--- src/rtl/lo_prescaler.sv ---
// Programmable LO prescaler: serially loaded divide ratio and a down-counter.
// The counter produces a registered, glitch-free divided clock and a terminal-count pulse.
module lo_prescaler #(
  parameter int WIDTH     = 8,
  parameter int RESET_DIV = 4
) (
  input  logic clk,
  input  logic rst,
  input  logic sclk,
  input  logic sdata,
  input  logic sload,
  output logic lo_out,
  output logic tc,
  output logic pend
);

  localparam logic [WIDTH-1:0] RST_DIV = WIDTH'(RESET_DIV);
  localparam logic [WIDTH-1:0] MIN_DIV = WIDTH'(2);

  logic [1:0]       sclk_sync;
  logic [1:0]       sdata_sync;
  logic [1:0]       sload_sync;
  logic             sclk_hist;
  logic             sload_hist;
  logic             sclk_ev;
  logic             sload_ev;
  logic             apply;
  logic [WIDTH-1:0] shift;
  logic [WIDTH-1:0] pending;
  logic [WIDTH-1:0] latched;
  logic [WIDTH-1:0] div;
  logic [WIDTH-1:0] cnt;

  always_ff @(posedge clk or posedge rst) begin
    if (rst) begin
      sclk_sync  <= '0;
      sdata_sync <= '0;
      sload_sync <= '0;
      sclk_hist  <= 1'b0;
      sload_hist <= 1'b0;
    end else begin
      sclk_sync  <= {sclk_sync[0], sclk};
      sdata_sync <= {sdata_sync[0], sdata};
      sload_sync <= {sload_sync[0], sload};
      sclk_hist  <= sclk_sync[1];
      sload_hist <= sload_sync[1];
    end
  end

  assign sclk_ev  = sclk_sync[1] & ~sclk_hist;
  assign sload_ev = sload_sync[1] & ~sload_hist;
  assign apply    = (cnt == '0) && pend;

  always_comb begin
    latched = shift;
    if (shift < MIN_DIV) latched = MIN_DIV;
  end

  always_ff @(posedge clk or posedge rst) begin
    if (rst) begin
      shift <= '0;
    end else if (sclk_ev) begin
      shift <= {shift[WIDTH-2:0], sdata_sync[1]};
    end
  end

  // A latch coinciding with an apply wins the pend flag: the old value is
  // consumed into div while the new one becomes the next pending ratio.
  always_ff @(posedge clk or posedge rst) begin
    if (rst) begin
      pending <= '0;
      pend    <= 1'b0;
    end else if (sload_ev) begin
      pending <= latched;
      pend    <= 1'b1;
    end else if (apply) begin
      pend    <= 1'b0;
    end
  end

  always_ff @(posedge clk or posedge rst) begin
    if (rst) begin
      div    <= RST_DIV;
      cnt    <= RST_DIV - 1'b1;
      tc     <= 1'b0;
      lo_out <= 1'b0;
    end else begin
      tc     <= (cnt == '0);
      lo_out <= (cnt >= (div >> 1));
      if (cnt == '0) begin
        if (pend) begin
          div <= pending;
          cnt <= pending - 1'b1;
        end else begin
          cnt <= div - 1'b1;
        end
      end else begin
        cnt <= cnt - 1'b1;
      end
    end
  end

endmodule
--- config.mk ---
export PLATFORM = asap7
export DESIGN_NAME = lo_prescaler
export DESIGN_NICKNAME = d
export VERILOG_FILES = /design/src/rtl/lo_prescaler.sv
export SDC_FILE = /design/constraint.sdc
export NUM_CORES = 1
export LEC_CHECK = 0
export BUFFER_PORTS_ARGS = -buffer_cell BUFx2_ASAP7_75t_R
export CAP_MARGIN = 30
export CORE_UTILIZATION = 61
export CORNER = TC
export CTS_BUF_LIST = BUFx8_ASAP7_75t_R BUFx16f_ASAP7_75t_R
export DETAILED_ROUTE_END_ITERATION = 7
export PLACE_DENSITY_LB_ADDON = 0.08
export SYNTH_ARGS = -nofsm -noshare
export SYNTH_HDL_FRONTEND = slang
export SYNTH_SLANG_ARGS = --single-unit
--- constraint.sdc ---
# times in ps, capacitances in fF
create_clock -name clk -period 335 [get_ports clk]
set_clock_uncertainty 15 [all_clocks]
set_input_delay 67 -clock clk [delete_from_list [all_inputs] [get_ports clk]]
set_output_delay 67 -clock clk [all_outputs]
set_load 5 [all_outputs]
==> results.md <==
- Outcome: complete, no violations
- WL/cell: 1.54 um
- Initial core utilization: 62.0%
- Final WS setup: 49.0 ps
- CP top delay family: simple AND/OR/NAND/NOR gates
- GRT Util Overall: 7.56%
- Hold Slack: 3.01 ps
- Crit. End Element: flop
- DRT iter0 DRCs: 25
- Critical path class: reg -> reg
- First-pass GRT wire length: 787 um
- Lkg Pwr: 25.8 nW
- Final Hold Vio Count: 0
- Pins Over Slew Limit: 0
- Grt ovf: 0
- Slew at the pin with the worst max-slew slack: 96.6 ps
- Final non-filler cell total: 290
- I/O pins: 8
- Post-synthesis instance total: 186
- Die Span X: 9.10 um
- Post-Place Cells: 283
- Worst vdd ir: 2820 uV
- Die ar.: 82.9 um^2
- Synth warn: 1
- Clock H-tree levels: 2
- Post-route setup TNS: 0 ps
- Post-synthesis register bit count: 43
- Final core occ: 71.0%
- RSZ-0062 raised after global routing: no
- DR vias/cell: 6.24
- CTS tree: built
- Slowest cell delay on critical path: 79 ps
- Period Utilization, post-route: 85.4%
- Crit path max fanout: 15
- Ratio of cells with drive above 1 in the final layout: 25.2%
- Worst rel slew slack: 69.8%
- Logic pwr share: 11.1%
- Drt drc: 0
- Worst hold path class: in -> reg
- Max clock buf depth: 2
- Worst path required time: 350 ps
- CTS clk-pin slew, worst paths: 18 ps
- CTS root buffer: BUFx8
- NetSw: 0.0000860 W
- Max-cap viol count: 0
- Routability cong.: 0.552
- Sw frac: 29.6%
- Post-synth cell types: 31
- Port Buffers: 7
- Post-DP HPWL: 340 um
- CTS Hold Buffers Added: 0
- Nets: 243
- Int Pwr: 0.000204 W
- Syn_area_per_cell: 0.166 um^2
- Post-CTS Setup Inserts: 0
- Crit path launch type: flop
- TritonCTS Buffers: 5
- Crit path time final: 286 ps
- Power per standard cell area: 8230 mW/mm^2
- Vias in the first global route: 1747
- CP cell instances: AND4x2 > NAND3x2 > NOR2x2 > NAND2x1 > OA21x2
- WL final: 446 um
- Flop pwr share: 52.7%
- Post-synthesis sequential area ratio: 52.9%
- Core area: 49.7 um^2
- Die height: 9.10 um
- Via count: 1810
- Post-CTS sizing: 0
- Inserted Diodes: 0
- Largest net degree at the start of global routing: 44
- Worst Path Arrival: 301 ps
- Core Rows: 26
- Post-DRT Antenna Nets: 0
- CP Buf/Inv Count: 0
- CP max stage cell: DFFASRHQNx1
- Achievable Freq: 3500 MHz
- Area Overhead vs Synth: 14.4%
- Final setup violation count: 0
- Clock power share: 36.2%
- Setup WS pre-CTS: 49.8 ps
- Worst skew pair latency: 49 ps
- 1st-pass router iterations: 2
- Clock Sinks: 43
- Mapped Area: 30.8 um^2
## final cells by class
cell class | instances | area, um^2
fill | 268 | 14.4
timing repair buffer | 9 | 0.802
inverter | 18 | 0.816
tap | 52 | 1.52
multi-input combinational | 118 | 12.9
tie | 43 | 1.88
clock inverter | 2 | 0.160
clock buffer | 5 | 0.875
sequential | 43 | 16.3
## synthesized netlist by cell type (all sizes together)
master     instances  share of area, %
AND2              14               4.0
AND3              22               6.4
AND4               3               1.0
AO21              12               3.5
AO211              1              0.76
AO221              2              0.95
AO31               1              0.76
AOI21             17               6.4
AOI211             1              0.57
AOI22              2              0.95
AOI221             1              0.66
BUF                6               2.4
DFFASRHQN         43                53
INV               18               2.7
NAND2             10               2.8
NAND3              1              0.95
NOR2               2              0.76
OA21              16               5.3
OA211              3               1.1
OAI21              2              0.76
OAI22              1              0.47
OR3                1              0.28
TIEHI              1              0.14
XNOR2              6               3.4
## power by group through the flow
stage | registers, W | logic [W] | clock network (W)
after CTS | 0.000153 | 0.0000322 | 0.000105
after detailed placement | 0.000156 | 0.0000322 | 0
after global placement | 0.000156 | 0.0000317 | 0
after global routing | 0.000154 | 0.0000346 | 0.000110
final | 0.000153 | 0.0000322 | 0.000105
after floorplan | 0.000153 | 0.0000287 | 0
## stage by stage
step	total power, W	instance area (um^2)
3_3_place_gp	0.000187	34.2
3_5_place_dp	0.000188	34.2
2_1_floorplan	0.000182	32.6
6_report	0.000290	35.2
4_1_cts	0.000291	35.2
5_1_grt	0.000298	35.2
## registers in the layout, indices dropped and copies added, names as in the netlist
register    flops
sclk_sync       2
sclk_hist       1
div             8
cnt             8
sload_hist      1
tc              1
pending         8
shift           8
sload_sync      2
lo_out          1
sdata_sync      2
pend            1
## cells in the final DEF (no fill, tap or decap), drive strengths merged, types with 3 or more instances in the layout
master      n
AND2       14
AND3       22
AND4        3
AO21       12
AOI21      17
BUF        14
DFFASRHQN  43
INV        20
NAND2      10
OA21       16
OA211       3
TIEHI      43
XNOR2       6
## layer usage
| metal | track usage (%) | wire length, um |
|---|---|---|
| M4 | 2.52 | 28 |
| M5 | 1.88 | 9 |
| M7 | 0 | 0 |
| M2 | 15.3 | 154 |
| M3 | 16.9 | 253 |
| M6 | 0 | 0 |
## worst paths after layout
path / start / endpoint / slack, ps / depth (start not counted)
hold / removal: sclk / sclk_sync[0] / 3 / 1
max in group asynchronous: rst / div[2] / 235 / 3
hold reg to reg: sclk_sync[0] / sclk_sync[1] / 32 / 1
setup reg to reg: cnt[5] / div[7] / 49 / 5
min in group asynchronous: rst / div[7] / 31 / 3
setup / recovery: cnt[5] / div[7] / 49 / 5
## kinds of logic after synthesis
kind of cell / share of synthesized area [%]
buffers and inverters: 5.07
AND/OR/NAND/NOR: 16.2
other: 0.142
flip-flops: 52.9
AO/OA/AOI/OAI: 22.2
XOR/XNOR: 3.41
No activity file was read; power rests on OpenSTA's default activity.
